## src/rtl/decode_ctrl_unit.sv

```systemverilog
// rtl/decode_ctrl_unit.sv - decode-stage instruction register, control decoder and Tuse generator
module decode_ctrl_unit #(
  parameter logic [31:0] NOP_WORD = 32'h0000_0000
) (
  input  logic        clk,
  input  logic        reset,
  input  logic        stall,
  input  logic        flush,
  input  logic        kill,
  input  logic [31:0] instr_in,
  output logic [31:0] IRO,
  output logic        regDst,
  output logic        reg31,
  output logic        siExt,
  output logic        shift2,
  output logic        regWrite,
  output logic        ALUSrc1,
  output logic        ALUSrc2,
  output logic        regIn,
  output logic        memWrite,
  output logic        branch,
  output logic        j,
  output logic        jr,
  output logic        jl,
  output logic        md,
  output logic        eret,
  output logic [4:0]  ALUOP,
  output logic [3:0]  no,
  output logic [3:0]  tuse,
  output logic [4:0]  needreg1,
  output logic [4:0]  needreg2
);

  localparam int C_REGDST = 14, C_REG31 = 13, C_SIEXT = 12, C_SHIFT2 = 11, C_REGWRITE = 10;
  localparam int C_ALUSRC1 = 9, C_ALUSRC2 = 8, C_REGIN = 7, C_MEMWRITE = 6, C_BRANCH = 5;
  localparam int C_J = 4, C_JR = 3, C_JL = 2, C_MD = 1, C_ERET = 0;

  localparam logic [4:0] ALU_ADD = 5'd0, ALU_SUB = 5'd1, ALU_OR = 5'd2, ALU_AND = 5'd3;
  localparam logic [4:0] ALU_SLT = 5'd4, ALU_SLL = 5'd5, ALU_LUI = 5'd6;

  logic [31:0] ir;
  logic [5:0]  op;
  logic [5:0]  funct;
  logic [4:0]  rs;
  logic [4:0]  rt;
  logic [14:0] ctl;
  logic [4:0]  alu;
  logic        ri;
  logic [1:0]  rs_t;
  logic [1:0]  rt_t;

  always_ff @(posedge clk) begin
    if (reset || flush) begin
      ir <= NOP_WORD;
    end else if (!stall) begin
      ir <= instr_in;
    end
  end

  assign IRO   = ir;
  assign op    = ir[31:26];
  assign funct = ir[5:0];
  assign rs    = ir[25:21];
  assign rt    = ir[20:16];

  always_comb begin
    ctl  = '0;
    alu  = ALU_ADD;
    ri   = 1'b0;
    rs_t = 2'd3;
    rt_t = 2'd3;
    case (op)
      6'h00: begin
        case (funct)
          6'h21, 6'h23, 6'h24, 6'h25, 6'h2a: begin
            ctl[C_REGDST]   = 1'b1;
            ctl[C_REGWRITE] = 1'b1;
            rs_t = 2'd1;
            rt_t = 2'd1;
            case (funct)
              6'h23:   alu = ALU_SUB;
              6'h24:   alu = ALU_AND;
              6'h25:   alu = ALU_OR;
              6'h2a:   alu = ALU_SLT;
              default: alu = ALU_ADD;
            endcase
          end
          6'h00: begin
            // the all-zero word is the pipeline bubble and must decode to nothing at all
            if (ir != 32'h0) begin
              ctl[C_REGDST]   = 1'b1;
              ctl[C_REGWRITE] = 1'b1;
              ctl[C_ALUSRC1]  = 1'b1;
              alu  = ALU_SLL;
              rt_t = 2'd1;
            end
          end
          6'h08: begin
            ctl[C_JR] = 1'b1;
            rs_t = 2'd0;
          end
          6'h18, 6'h1a: begin
            ctl[C_MD] = 1'b1;
            rs_t = 2'd1;
            rt_t = 2'd1;
          end
          6'h10, 6'h12: begin
            ctl[C_MD]       = 1'b1;
            ctl[C_REGDST]   = 1'b1;
            ctl[C_REGWRITE] = 1'b1;
          end
          6'h11, 6'h13: begin
            ctl[C_MD] = 1'b1;
            rs_t = 2'd1;
          end
          default: ri = 1'b1;
        endcase
      end
      6'h09: begin
        ctl[C_REGWRITE] = 1'b1;
        ctl[C_SIEXT]    = 1'b1;
        ctl[C_ALUSRC2]  = 1'b1;
        rs_t = 2'd1;
      end
      6'h0d: begin
        ctl[C_REGWRITE] = 1'b1;
        ctl[C_ALUSRC2]  = 1'b1;
        alu  = ALU_OR;
        rs_t = 2'd1;
      end
      6'h0f: begin
        ctl[C_REGWRITE] = 1'b1;
        ctl[C_SHIFT2]   = 1'b1;
        ctl[C_ALUSRC2]  = 1'b1;
        alu = ALU_LUI;
      end
      6'h23: begin
        ctl[C_REGWRITE] = 1'b1;
        ctl[C_SIEXT]    = 1'b1;
        ctl[C_ALUSRC2]  = 1'b1;
        ctl[C_REGIN]    = 1'b1;
        rs_t = 2'd1;
      end
      6'h2b: begin
        ctl[C_SIEXT]    = 1'b1;
        ctl[C_ALUSRC2]  = 1'b1;
        ctl[C_MEMWRITE] = 1'b1;
        rs_t = 2'd1;
        rt_t = 2'd2;
      end
      6'h04: begin
        ctl[C_SIEXT]  = 1'b1;
        ctl[C_BRANCH] = 1'b1;
        alu  = ALU_SUB;
        rs_t = 2'd0;
        rt_t = 2'd0;
      end
      6'h02: ctl[C_J] = 1'b1;
      6'h03: begin
        ctl[C_J]        = 1'b1;
        ctl[C_JL]       = 1'b1;
        ctl[C_REG31]    = 1'b1;
        ctl[C_REGWRITE] = 1'b1;
      end
      6'h10: begin
        // COP0: eret is keyed on funct, mfc0/mtc0 on the rs field
        if (funct == 6'h18) begin
          ctl[C_ERET] = 1'b1;
        end else if (rs == 5'd0) begin
          ctl[C_REGWRITE] = 1'b1;
        end else if (rs == 5'd4) begin
          rt_t = 2'd2;
        end else begin
          ri = 1'b1;
        end
      end
      default: ri = 1'b1;
    endcase
  end

  assign {regDst, reg31, siExt, shift2, regWrite, ALUSrc1, ALUSrc2, regIn,
          memWrite, branch, j, jr, jl, md, eret} = kill ? 15'h0 : ctl;
  assign ALUOP    = kill ? 5'd0 : alu;
  assign no       = (kill || !ri) ? 4'd0 : 4'd10;
  assign tuse     = {rt_t, rs_t};
  assign needreg1 = (rs_t != 2'd3) ? rs : 5'd0;
  assign needreg2 = (rt_t != 2'd3) ? rt : 5'd0;

endmodule

```

## config.mk

```make
export PLATFORM = ihp-sg13g2
export DESIGN_NAME = decode_ctrl_unit
export DESIGN_NICKNAME = d
export VERILOG_FILES = /design/src/rtl/decode_ctrl_unit.sv
export SDC_FILE = /design/constraint.sdc
export NUM_CORES = 1
export LEC_CHECK = 0
export BUFFER_PORTS_ARGS = -buffer_cell sg13g2_buf_4
export CAP_MARGIN = 25
export CORE_MARGIN = 24
export CORE_UTILIZATION = 54
export DETAILED_ROUTE_END_ITERATION = 6
export PLACE_DENSITY = 0.93
export SETUP_SLACK_MARGIN = 0.2
export SKIP_LAST_GASP = 1
export SYNTH_ARGS = -nofsm -noshare
export SYNTH_HDL_FRONTEND = slang
export SYNTH_SLANG_ARGS = --single-unit
```

## constraint.sdc

```tcl
create_clock -name clk -period 3.12 [get_ports clk]
set_clock_uncertainty 0.1 [all_clocks]
set_input_delay 0.156 -clock clk [delete_from_list [all_inputs] [get_ports clk]]
set_output_delay 0.156 -clock clk [all_outputs]
set_load 0.02 [all_outputs]
```

Word-level counts from Yosys, hierarchy flattened
Cells that the tools add are included.
{"block": "word_totals", "reg_bits": 32, "inputBits": 37, "out_inout_bits": 70, "word_cells": 90}
{"block": "classes", "n_eq_ne": 24, "n_mux": 46, "reduce_logical": 19}
{"operator": "$eq A6 B5 Y1 const B", "count": 7}
{"operator": "$eq A6 B6 Y1 const B", "count": 7}
{"operator": "$reduce_bool A32 Y1", "count": 1}
{"operator": "$mux W1", "count": 27}
{"operator": "$eq A6 B4 Y1 const B", "count": 4}
{"operator": "$pmux W5 S4", "count": 1}
{"operator": "$mux W15", "count": 1}
{"operator": "$mux W5", "count": 3}
{"operator": "$reduce_or A5 Y1", "count": 3}
{"operator": "$reduce_or A7 Y1", "count": 2}
{"operator": "$reduce_or A13 Y1", "count": 1}
{"operator": "$eq A6 B2 Y1 const B", "count": 2}
{"operator": "$logic_not A6 Y1", "count": 2}
{"operator": "$pmux W3 S4", "count": 1}
{"operator": "$pmux W5 S2", "count": 1}
{"operator": "$reduce_or A9 Y1", "count": 1}
{"operator": "$pmux W2 S2", "count": 2}
{"operator": "$pmux W2 S4", "count": 1}
{"operator": "$reduce_or A4 Y1", "count": 2}
{"operator": "$reduce_or A8 Y1", "count": 1}
{"operator": "$eq A6 B3 Y1 const B", "count": 1}
{"operator": "$pmux W1 S3", "count": 2}
{"operator": "$pmux W2 S3", "count": 1}
{"operator": "$reduce_or A6 Y1", "count": 1}
{"operator": "other kinds (10)", "count": 14}

Longest topological paths before layout
Gate-level depths: netlist of run 1.
{"block": "depth", "ltp_word": 8, "ltp_mapped": 7, "mapped_depth_nobuf": 5}

Worst setup path after synthesis of run 1
OpenSTA, ideal clock, no wires.
{"block": "synth_timing", "kind": "flip-flop to output port", "start": "register ir[27], in the netlist IRO[27]", "end": "output reg31", "t_arrival_ns": 1.300, "t_required_ns": 2.864, "setup_slack_ns": 1.564, "path_stages_with_launch": 6, "n_path_buf": 1, "cell_sequence": "dfrbpq_1 nor2b_1 nand2_1 nor4_1 and2_1 buf_1"}
{"block": "synth_between", "elab_chain_cells": 3}
{"element": "start, declared", "line_no": "41", "rtl": "logic [31:0] ir;"}
{"element": "start signal, assigned", "line_no": "56", "rtl": "ir <= instr_in;"}
{"element": "$eq A6 B2 Y1", "line_no": "72", "rtl": "case (op)"}
{"element": "$mux W1", "line_no": "72"}
{"element": "$mux W15", "line_no": "182", "rtl": "memWrite, branch, j, jr, jl, md, eret} = kill ? 15'h0 : ctl;"}
{"element": "end, declared", "line_no": "13", "rtl": "output logic reg31,"}
No other way between the ends.

Final worst setup path of run 1
{"block": "layout_timing", "start": "register ir[29], in the netlist IRO[29]", "end": "output needreg1[2]"}
{"block": "layout_between", "elab_chain_cells": 5, "elab_cells_between_ends": 10, "cone_classes": "eq/ne (6); mux (2); reduce/logical (2)"}
{"element": "$eq A6 B6 Y1 / $eq A6 B4 Y1 (equally long branches)", "line_no": "72"}
{"element": "$reduce_or A4 Y1 (no line)"}
{"element": "$pmux W2 S3 (*)", "line_no": "72"}
{"element": "$ne A2 B2 Y1 (*)", "line_no": "186", "rtl": "assign needreg1 = (rs_t != 2'd3) ? rs : 5'd0;"}
{"element": "$mux W5 (*)", "line_no": "186"}
{"element": "end, declared", "line_no": "30", "rtl": "output logic [4:0] needreg1,"}
Every way passes the cells marked *; elsewhere a longest branch is shown, timed or not.

==> results of run 1 <==
layer usage:
layer / GRT usage / vias up / wire, µm
Metal5: 0 / - / 0
Metal4: 0.00207 / 0 / 589
Metal3: 0.124 / 116 / 4770
Metal2: 0.235 / 1116 / 6090
Metal1: - / 1319 / -
synthesized netlist by cell type (all sizes together):
| master | number |
|---|---|
| or4 | 2 |
| dfrbpq | 32 |
| nand3 | 13 |
| tiehi | 1 |
| inv | 12 |
| mux2 | 2 |
| or3 | 3 |
| nor2 | 11 |
| xnor2 | 1 |
| a21o | 1 |
| nand4 | 6 |
| and3 | 2 |
| nor3 | 6 |
| and2 | 13 |
| tielo | 1 |
| a22oi | 1 |
| o21ai | 17 |
| nand2 | 51 |
| a221oi | 1 |
| buf | 23 |
| or2 | 2 |
| nand2b | 41 |
| nor2b | 6 |
| a21oi | 47 |
| nand3b | 2 |
| nor4 | 9 |
critical path, delay by kind of cell (launching register included):
kind            cells  cell delay (ns)
compound gates      2             0.34
flops               1             0.22
simple gates        2             0.46
buf+inv             2             0.34
cells by family (layout without fill, tap and decap cells):
kind of cell	count (synthesis)	after routing	share of synthesized area
and+or+nand+nor	167	167	0.378
xor gates and xnor gates	1	1	0.00361
muxes	2	2	0.00903
DFF	32	32	0.390
buffers and inverters	35	150	0.0618
AOI/OAI and AO/OA	67	67	0.154
other	2	36	0.00361
cell usage in the layout, fill, tap and decap left out, types with 11 or more instances in the layout:
master and count:
nand2_1 51, o21ai_1 17, and2_1 13, a21oi_1 47, tiehi 32, dfrbpq_1 32
buf_1 26, nand3_1 13, nor2_1 11, nand2b_1 41, inv_1 12, buf_4 111
path summary, 6_finish.rpt:
| path | from | cells after the start | slack [ns] | to |
|---|---|---|---|---|
| worst min register to register | IRO[30] | 2 | 0.20 | IRO[30] |
| worst max register to register | IRO[26] | 3 | 2.35 | IRO[26] |
| worst max-delay path | IRO[29] | 6 | 1.27 | needreg1[2] |
| worst min-delay path | instr_in[8] | 3 | 0.01 | IRO[8] |
metrics by stage:
stage                     hold slack (ns)  std cells  utilization  power (mW)
after detailed placement            0.201        445        0.805       0.763
after global routing             0.000447        455        0.826       0.995
after global placement              0.189        445        0.805       0.759
final                              0.0150        455        0.826       0.957
after CTS                         0.00846        454        0.824       0.960
after floorplan                     0.168        340            -       0.679
cell type report:
type / count / area (µm²) / share of cell area
Multi-Input combinational cell: 237 / 2190 / 0.371
Inverter: 12 / 65.3 / 0.0111
Clock buffer: 9 / 131 / 0.0221
Timing Repair Buffer: 129 / 1690 / 0.286
Sequential cell: 32 / 1570 / 0.266
Tie cell: 36 / 261 / 0.0443
power breakdown:
| group | switching [mW] | internal [mW] | total, mW |
|---|---|---|---|
| clock network | 0.0927 | 0.105 | 0.198 |
| logic | 0.0933 | 0.0875 | 0.181 |
| registers | 0.00919 | 0.569 | 0.579 |
what timing repair did:
item | in CTS | in global routing
endpoints found under the hold margin | 0 | 1
hold buffers | 0 | 1
endpoints found under the setup margin | 0 | 0
==> results.md, run 1 <==
- Outcome: finished, final reports clean
- Dpl cell area: 5750 µm²
- Fin worst setup slack: 1.27 ns
- First-pass GRT wire length: 17300 µm
- Max-fanout violation count: 0
- Worst-case clock buffer depth: 2
- ANT nets after route: 0
- CP max stage delay: 0.25 ns
- Fin area: 5900 µm²
- H-tree depth: 3
- Synth Cell Area: 4020 µm²
- Period utilization: 0.593
- I/O pins: 107
- DRT Wirelength: 11500 µm
- N_diodes: 0
- Pleak: 123 nW
- Post-synthesis cell count: 306
- Minimum clock period: 1.85 ns
- Rel. slew slack: 0.842
- Worst-path maximum fanout: 6
- Max reg flops: 32
- Post-place setup slack: 1.53 ns
- GRT Resource Usage Total: 0.0870
- Number of hold violations in the final report: 0
- Vias per cell: 5.61
- CORE AREA: 7150 µm²
- Filler cells: 315
- Total grt overflow: 0
- Initial Utilization: 0.563
- DR iter-0 viols: 247
- Critical path endpoint category: output pin
- RSZ-0062 raised after global routing: false
- Clock latency reported for the late side of the worst-skew pair: 0.22 ns
- DRC Markers: 0
- Layout area overhead: 46.8%
- Post-CTS setup buffer count: 0
- Max Cap Viol: 0
- DR vias: 2551
- CTS Buf Count: 9
- Seq cells post-synth: 32
- IO buf count: 102
- Final HPWL DP: 9690 µm
- WL/cell: 25.2 µm
- Layout cell share with drive strength beyond 1: 0.255
- Pwr dens: 162 nW/µm²
- Sequential area share after synthesis: 0.390
- Critical-path cell list: or4_1, nor2_1, buf_1, o21ai_1, a21oi_1, buf_4
- GP Congestion: 0.553
- Slew Viols, Final: 0
- Clock-pin slew on the worst setup and hold paths: 0.04 ns
- Slew @ Worst Pin: 0.397 ns
- CTS tree: built
- Slowest CP cell: nor2_1
- WP data required: 2.86 ns
- Ys Warns: 1
- Ranking of synthesized cells by area: dfrbpq_1 (39%), a21oi_1 (11%), nand2b_1 (9.3%), nand2_1 (9.2%), o21ai_1 (3.8%)
- Top cell type's share of synthesized area: 0.390
- Die Wd: 134 µm
- CP startpoint kind: flip-flop
- Setup Crit Path Kind: reg -> out
- Worst vdd ir: 1.62 mV
- Setup_tns: 0 ns
- DIE AREA: 18000 µm²
- Post-synthesis cell type count: 29
- Critical path arrival: 1.59 ns
- Worst hold path type: in -> reg
- Syn avg cell area: 13.1 µm²
- CTS resizes: 0
- Initial antenna violation count: 0
- Setup violations, final: 0
- Clock root buffer: buf_4
- Die height: 134 µm
- Post-synthesis cell type with the largest combined area: dfrbpq_1
- Final net count: 494
- FP Rows: 22
- Clock Sinks: 32
- Vias in the first global route: 2513
- TAP cells: 0
- Peak Freq: 541 MHz
- Pre-antenna DRT Iters: 4
- Pin count of the biggest net entering global routing: 9
Power figures use the tool's default switching activity.
==> inputs of run 2 (changes only) <==
--- a/config.mk
+++ b/config.mk
@@ -8,9 +8,9 @@
 export BUFFER_PORTS_ARGS = -buffer_cell sg13g2_buf_4
 export CAP_MARGIN = 25
 export CORE_MARGIN = 24
-export CORE_UTILIZATION = 54
+export CORE_UTILIZATION = 50
 export DETAILED_ROUTE_END_ITERATION = 6
-export PLACE_DENSITY = 0.93
+export PLACE_DENSITY = 0.87
 export SETUP_SLACK_MARGIN = 0.2
 export SKIP_LAST_GASP = 1
 export SYNTH_ARGS = -nofsm -noshare
==> constraint.sdc (replaced) <==
create_clock -name clk -period 1.91 [get_ports clk]
set_clock_uncertainty 0.1 [all_clocks]
set_input_delay 0.0955 -clock clk [delete_from_list [all_inputs] [get_ports clk]]
set_output_delay 0.0955 -clock clk [all_outputs]
set_load 0.02 [all_outputs]
==> results.md, run 2 (synthesized netlist as in run 1, its figures left out) <==
- Final net count: 541 (+9.5%)
- Clock Sinks: 32 (unchanged)
- Post-place setup slack: 0.429 ns (-1.10 ns)
- Minimum clock period: 1.69 ns
- Max Cap Viol: 0 (unchanged)
- R2r setup slk: 0.90 ns (-1.45 ns)
- CTS tree: built
- ANT nets after route: 0 (unchanged)
- Reg2Reg Launch Point: IRO[8]
- Slew Viols, Final: 0 (unchanged)
- Final HPWL DP: 9830 µm (+1.4%)
- Final non-filler cell total: 502 (+10%)
- Most frequent cells in the layout: buf_4 (113), nand2_1 (51), a21oi_1 (47), nand2b_1 (40), dlygate4sd3_1 (34)
- CP max stage delay: 0.19 ns (-0.06 ns)
- P_int: 1.29 mW (+69%)
- Critical path arrival: 1.49 ns (-0.10 ns)
- Tot Pwr: 1.66 mW (+73%)
- Fin worst setup slack: 0.224 ns (-1.05 ns)
- Filler cells: 277 (-12%)
- Max reg flops: 32 (unchanged)
- H-tree depth: 3 (unchanged)
- Pre-antenna DRT Iters: 5 (+1)
- Outcome: finished, final reports clean
- Capture point of the worst reg-to-reg path: IRO[8]
- GP Congestion: 0.565 (+2.2%)
- CTS Buf Count: 9 (unchanged)
- Die Wd: 138 µm (+2.5%)
- Worst hold path type: in -> reg
- Period utilization: 0.882
- Sequential fraction of design power: 0.571 (-0.033)
- RSZ-0062 raised after global routing: true
- Vias per cell: 6.16 (+9.9%)
- DR vias: 3092 (+21%)
- Worst-path maximum fanout: 8 (+2)
- WL/cell: 29.8 µm (+18%)
- CORE AREA: 7760 µm² (+8.6%)
- Total grt overflow: 0 (unchanged)
- First-pass GRT wire length: 20300 µm (+17%)
- Rel. slew slack: 0.913 (+0.0716)
- Setup_tns: 0 ns (unchanged)
- Critical-path cell list: buf_1, nor2b_2, nand4_1, o21ai_1, buf_8, nand3_1, o21ai_1, buf_4
- DRT Wirelength: 14900 µm (+30%)
- Setup violations, final: 0 (unchanged)
- Slowest CP cell: dfrbpq_1
- P_sw: 0.368 mW (+89%)
- DP Cell Count: 446 (+0.22%)
- Setup crit start: IRO[27]
- Layout area overhead: 64.4%
- N_diodes: 0 (unchanged)
- Worst path top cell family by delay: simple AND/OR/NAND/NOR gates
- CP startpoint kind: flip-flop
- Vias in the first global route: 2812 (+12%)
- Worst-case clock buffer depth: 2 (unchanged)
- CP endpoint: needreg2[2]
- Pin count of the biggest net entering global routing: 9 (unchanged)
- DIE AREA: 19000 µm² (+5.1%)
- I/O pins: 107 (unchanged)
- Clk network pwr share: 0.206 (about the same)
- Logic pwr share: 0.223 (+0.034)
- Clock-pin slew on the worst setup and hold paths: 0.04 ns (about the same)
- Peak Freq: 593 MHz
- Layout cell share with drive strength beyond 1: 0.257 (+0.00203)
- Final Core Density: 0.851 (+0.0255)
- Max-fanout violation count: 0 (unchanged)
- Slew @ Worst Pin: 0.217 ns (-0.180 ns)
- Initial Utilization: 0.518 (-0.0447)
- Clock root buffer: buf_4
- Critical path endpoint category: output pin
- IO buf count: 102 (unchanged)
- DRC Markers: 0 (unchanged)
- CP Buf/Inv Count: 3 (+1)
- Net Sw Frac: 0.222 (+0.0181)
- Initial antenna violation count: 0 (unchanged)
- Cell count of the worst reg-to-reg path: 3 (unchanged)
- WP data required: 1.71 ns (-1.15 ns)
- Pleak: 139 nW (+13%)
- Worst vdd ir: 2.47 mV (+53%)
- Clock latency reported for the late side of the worst-skew pair: 0.21 ns (about the same)
- FP Rows: 23 (+4.5%)
- Die height: 138 µm (+2.5%)
- Setup Crit Path Kind: reg -> out
- Number of hold violations in the final report: 0 (unchanged)
- Crit-path most repeated cell: o21ai_1
- GRT Resource Usage Total: 0.0947 (+0.00774)
- Pwr dens: 251 nW/µm² (+55%)
- Stages on the worst setup path: 8 (+2)
- DR iter-0 viols: 310 (+26%)
- TAP cells: 0 (unchanged)
- Most common cell after layout, fill and taps aside: buf_4
run 2: area by class of cell:
type,count,area (µm²),share of cell area
clock buffer,9,131,0.0198
inverter,12,65.3,0.00988
multi-input combinational,237,2220,0.336
sequential,32,1570,0.237
tie,36,261,0.0395
timing repair buffer,176,2370,0.358
run 2: repair_timing:
action,in CTS,in global routing
setup buffers,1,12
endpoints found under the hold margin,32,0
cloned,0,0
pin swaps,0,8
hold buffers,34,0
gates resized for setup,1,6
endpoints found under the setup margin,5,21
run 2: worst min path at each step:
stage          slack, ns  cells after the start      end    startpoint
2_1_floorplan       0.11                      2  IRO[21]  instr_in[21]
3_3_place_gp        0.17                      3  IRO[10]  instr_in[10]
3_5_place_dp        0.18                      3   IRO[0]   instr_in[0]
4_1_cts             0.01                      3   IRO[1]         stall
5_1_grt             0.02                      3   IRO[4]         stall
6_report            0.02                      3   IRO[4]         stall
run 2: power by group through the flow:
stage,registers (mW),clock network (mW),logic (mW)
3_3_place_gp,0.955,0,0.286
5_1_grt,0.948,0.372,0.393
6_report,0.947,0.341,0.370
4_1_cts,0.945,0.338,0.338
2_1_floorplan,0.963,0,0.146
3_5_place_dp,0.955,0,0.292
run 2: worst reg2reg max path, stage delays in order, from the launching register on:
cell and delay [ns]:
dfrbpq_1 0.22, nand2_1 0.09, a21oi_1 0.08, dlygate4sd3_1 0.40
run 2: stage by stage:
stage | hold slack (ns) | area, µm²
after global placement | 0.174 | 5760
after global routing | 0.0157 | 6610
after CTS | 0.0142 | 6460
after floorplan | 0.107 | 4270
final | 0.0193 | 6610
after detailed placement | 0.177 | 5760
run 2: metal layers:
layer / vias to the layer above / part of all wire / wire [µm] / track usage
Metal1: 1413 / - / - / -
Metal2: 1478 / 0.51 / 7560 / 0.256
Metal3: 195 / 0.40 / 6050 / 0.136
Metal4: 6 / 0.086 / 1290 / 0.00144
Metal5: - / 0.0021 / 31 / 0
==> inputs of run 3 (changes only) <==
--- a/config.mk
+++ b/config.mk
@@ -8,9 +8,9 @@
 export BUFFER_PORTS_ARGS = -buffer_cell sg13g2_buf_4
 export CAP_MARGIN = 25
 export CORE_MARGIN = 24
-export CORE_UTILIZATION = 50
+export CORE_UTILIZATION = 54
 export DETAILED_ROUTE_END_ITERATION = 6
-export PLACE_DENSITY = 0.87
+export PLACE_DENSITY = 0.93
 export SETUP_SLACK_MARGIN = 0.2
 export SKIP_LAST_GASP = 1
 export SYNTH_ARGS = -nofsm -noshare
==> constraint.sdc (replaced) <==
create_clock -name clk -period 2 [get_ports clk]
set_clock_uncertainty 0.1 [all_clocks]
set_input_delay 0.1 -clock clk [delete_from_list [all_inputs] [get_ports clk]]
set_output_delay 0.1 -clock clk [all_outputs]
set_load 0.02 [all_outputs]
==> results.md, run 3 (synthesized netlist as in run 1, its figures left out) <==
- Max-fanout violation count: 0 (unchanged)
- Most frequent cells in the layout: buf_4 (112), nand2_1 (51), a21oi_1 (46), nand2b_1 (40)
- DR vias: 3236 (+4.7%)
- Setup Crit Path Kind: reg -> out
- Slew @ Worst Pin: 0.362 ns (+0.145 ns)
- H-tree depth: 3 (unchanged)
- Worst vdd ir: 2.48 mV (+0.25%)
- Clock latency reported for the late side of the worst-skew pair: 0.22 ns (about the same)
- Worst path top cell family by delay: simple AND/OR/NAND/NOR gates
- Critical path arrival: 1.56 ns (+0.07 ns)
- Pleak: 116 nW (-17%)
- Tot Pwr: 1.60 mW (-3.6%)
- RSZ-0062 raised after global routing: true
- Initial antenna violation count: 0 (unchanged)
- Worst-case clock buffer depth: 2 (unchanged)
- Worst hold path type: in -> reg
- FF+latch area: 1570 µm² (unchanged)
- Rel. slew slack: 0.856 (-0.0576)
- Filler cells: 181 (-35%)
- DIE AREA: 18000 µm² (-4.9%)
- Critical path endpoint category: output pin
- Pin count of the biggest net entering global routing: 9 (unchanged)
- CP startpoint kind: flip-flop
- WL Metal4: 2240 µm (+73%)
- Final HPWL DP: 9300 µm (-5.3%)
- N_diodes: 0 (unchanged)
- Clock root buffer: buf_4
- CORE AREA: 7150 µm² (-7.9%)
- Die Wd: 134 µm (-2.5%)
- Max Cap Viol: 0 (unchanged)
- DR iter-0 viols: 334 (+7.7%)
- Layout area overhead: 61.7%
- Slowest CP cell: dfrbpq_1
- CP max stage delay: 0.25 ns (+0.06 ns)
- Minimum clock period: 1.76 ns
- DRT Wirelength: 16200 µm (+8.3%)
- Worst-path maximum fanout: 7 (-1)
- DRC Markers: 0 (unchanged)
- Total grt overflow: 0 (unchanged)
- Number of hold violations in the final report: 0 (unchanged)
- FP Rows: 22 (-4.3%)
- Max reg flops: 32 (unchanged)
- TAP cells: 0 (unchanged)
- ANT nets after route: 0 (unchanged)
- Metal2 Wirelength: 7670 µm (+1.4%)
- Slew Viols, Final: 0 (unchanged)
- I/O pins: 107 (unchanged)
- GP Congestion: 0.557 (-1.4%)
- Initial Utilization: 0.563 (+0.0447)
- WP data required: 1.80 ns (+0.09 ns)
- Die height: 134 µm (-2.5%)
- Pwr dens: 246 nW/µm² (-2.1%)
- Clock-pin slew on the worst setup and hold paths: 0.05 ns (about the same)
- GRT Resource Usage Total: 0.118 (+0.0234)
- IO buf count: 102 (unchanged)
- Outcome: finished, final reports clean
- Most common cell after layout, fill and taps aside: buf_4
- Layout cell share with drive strength beyond 1: 0.252 (-0.00545)
- WL/cell: 32.8 µm (+10%)
- WL Metal3: 6200 µm (+2.5%)
- Final net count: 532 (-1.7%)
- CTS Buf Count: 9 (unchanged)
- CTS tree: built
- Vias in the first global route: 3024 (+7.5%)
- Clock Sinks: 32 (unchanged)
- Final hold slack: 0.0278 ns (+0.00853 ns)
- CP Buf/Inv Count: 3 (unchanged)
- Setup violations, final: 0 (unchanged)
- Multi-input logic area: 2200 µm² (-0.57%)
- Critical-path cell list: buf_1, or4_1, nor2_2, buf_2, nand2_1, o21ai_1, buf_4
- Peak Freq: 570 MHz
- First-pass GRT wire length: 23100 µm (+14%)
- Setup_tns: 0 ns (unchanged)
- Period utilization: 0.878
- Final Core Density: 0.910 (+0.0585)
- Pre-antenna DRT Iters: 5 (unchanged)
- Vias per cell: 6.56 (+6.6%)
[run 3: cell count changes in the layout (fill, tap and decap cells not counted), sizes merged]
cell         delta
dlygate4sd3     -2
buf             -7
[run 3: timing repair]
action | in CTS | in global routing
setup endpoints to repair | 0 | 17
resized for setup | 0 | 5
hold endpoints to repair | 32 | 0
hold buffers | 32 | 0
setup buffers | 0 | 6
[run 3: where the power goes]
group	switching (mW)	internal [mW]
Sequential	0.0175	0.887
Clock	0.177	0.165
Combinational	0.177	0.174
[run 3: per-layer routing]
layer | part of all wire | GRT usage
Metal5 | 0.0038 | 0
Metal3 | 0.38 | 0.158
Metal2 | 0.47 | 0.312
Metal4 | 0.14 | 0.0244
[run 3: cell type report]
| type | count | area share |
|---|---|---|
| tie | 36 | 0.0402 |
| inverter | 12 | 0.0100 |
| multi-input combinational | 237 | 0.339 |
| clock buffer | 9 | 0.0201 |
| sequential | 32 | 0.241 |
| timing repair buffer | 167 | 0.349 |
[run 3: path summary, 6_finish.rpt]
path              slack, ns     from           to  depth (start not counted)
hold reg to reg        0.23  IRO[30]      IRO[30]                          2
hold / removal         0.03    flush      IRO[21]                          3
setup / recovery       0.24  IRO[26]  needreg2[2]                          7
setup reg to reg       1.11  IRO[29]      IRO[29]                          3
[run 3: tightest hold or removal path: cells and delay by family]
family          cells  cell delay [ns]
compound gates      1             0.04
simple gates        1             0.11
buf+inv             1             0.06
[run 3: through the flow]
step / cells / worst slack, ns / cell area [µm²]
2_1_floorplan: 340 / 0.500 / 4270
3_3_place_gp: 446 / 0.533 / 5760
3_5_place_dp: 446 / 0.452 / 5760
4_1_cts: 487 / 0.204 / 6410
5_1_grt: 493 / 0.152 / 6500
6_report: 493 / 0.245 / 6500
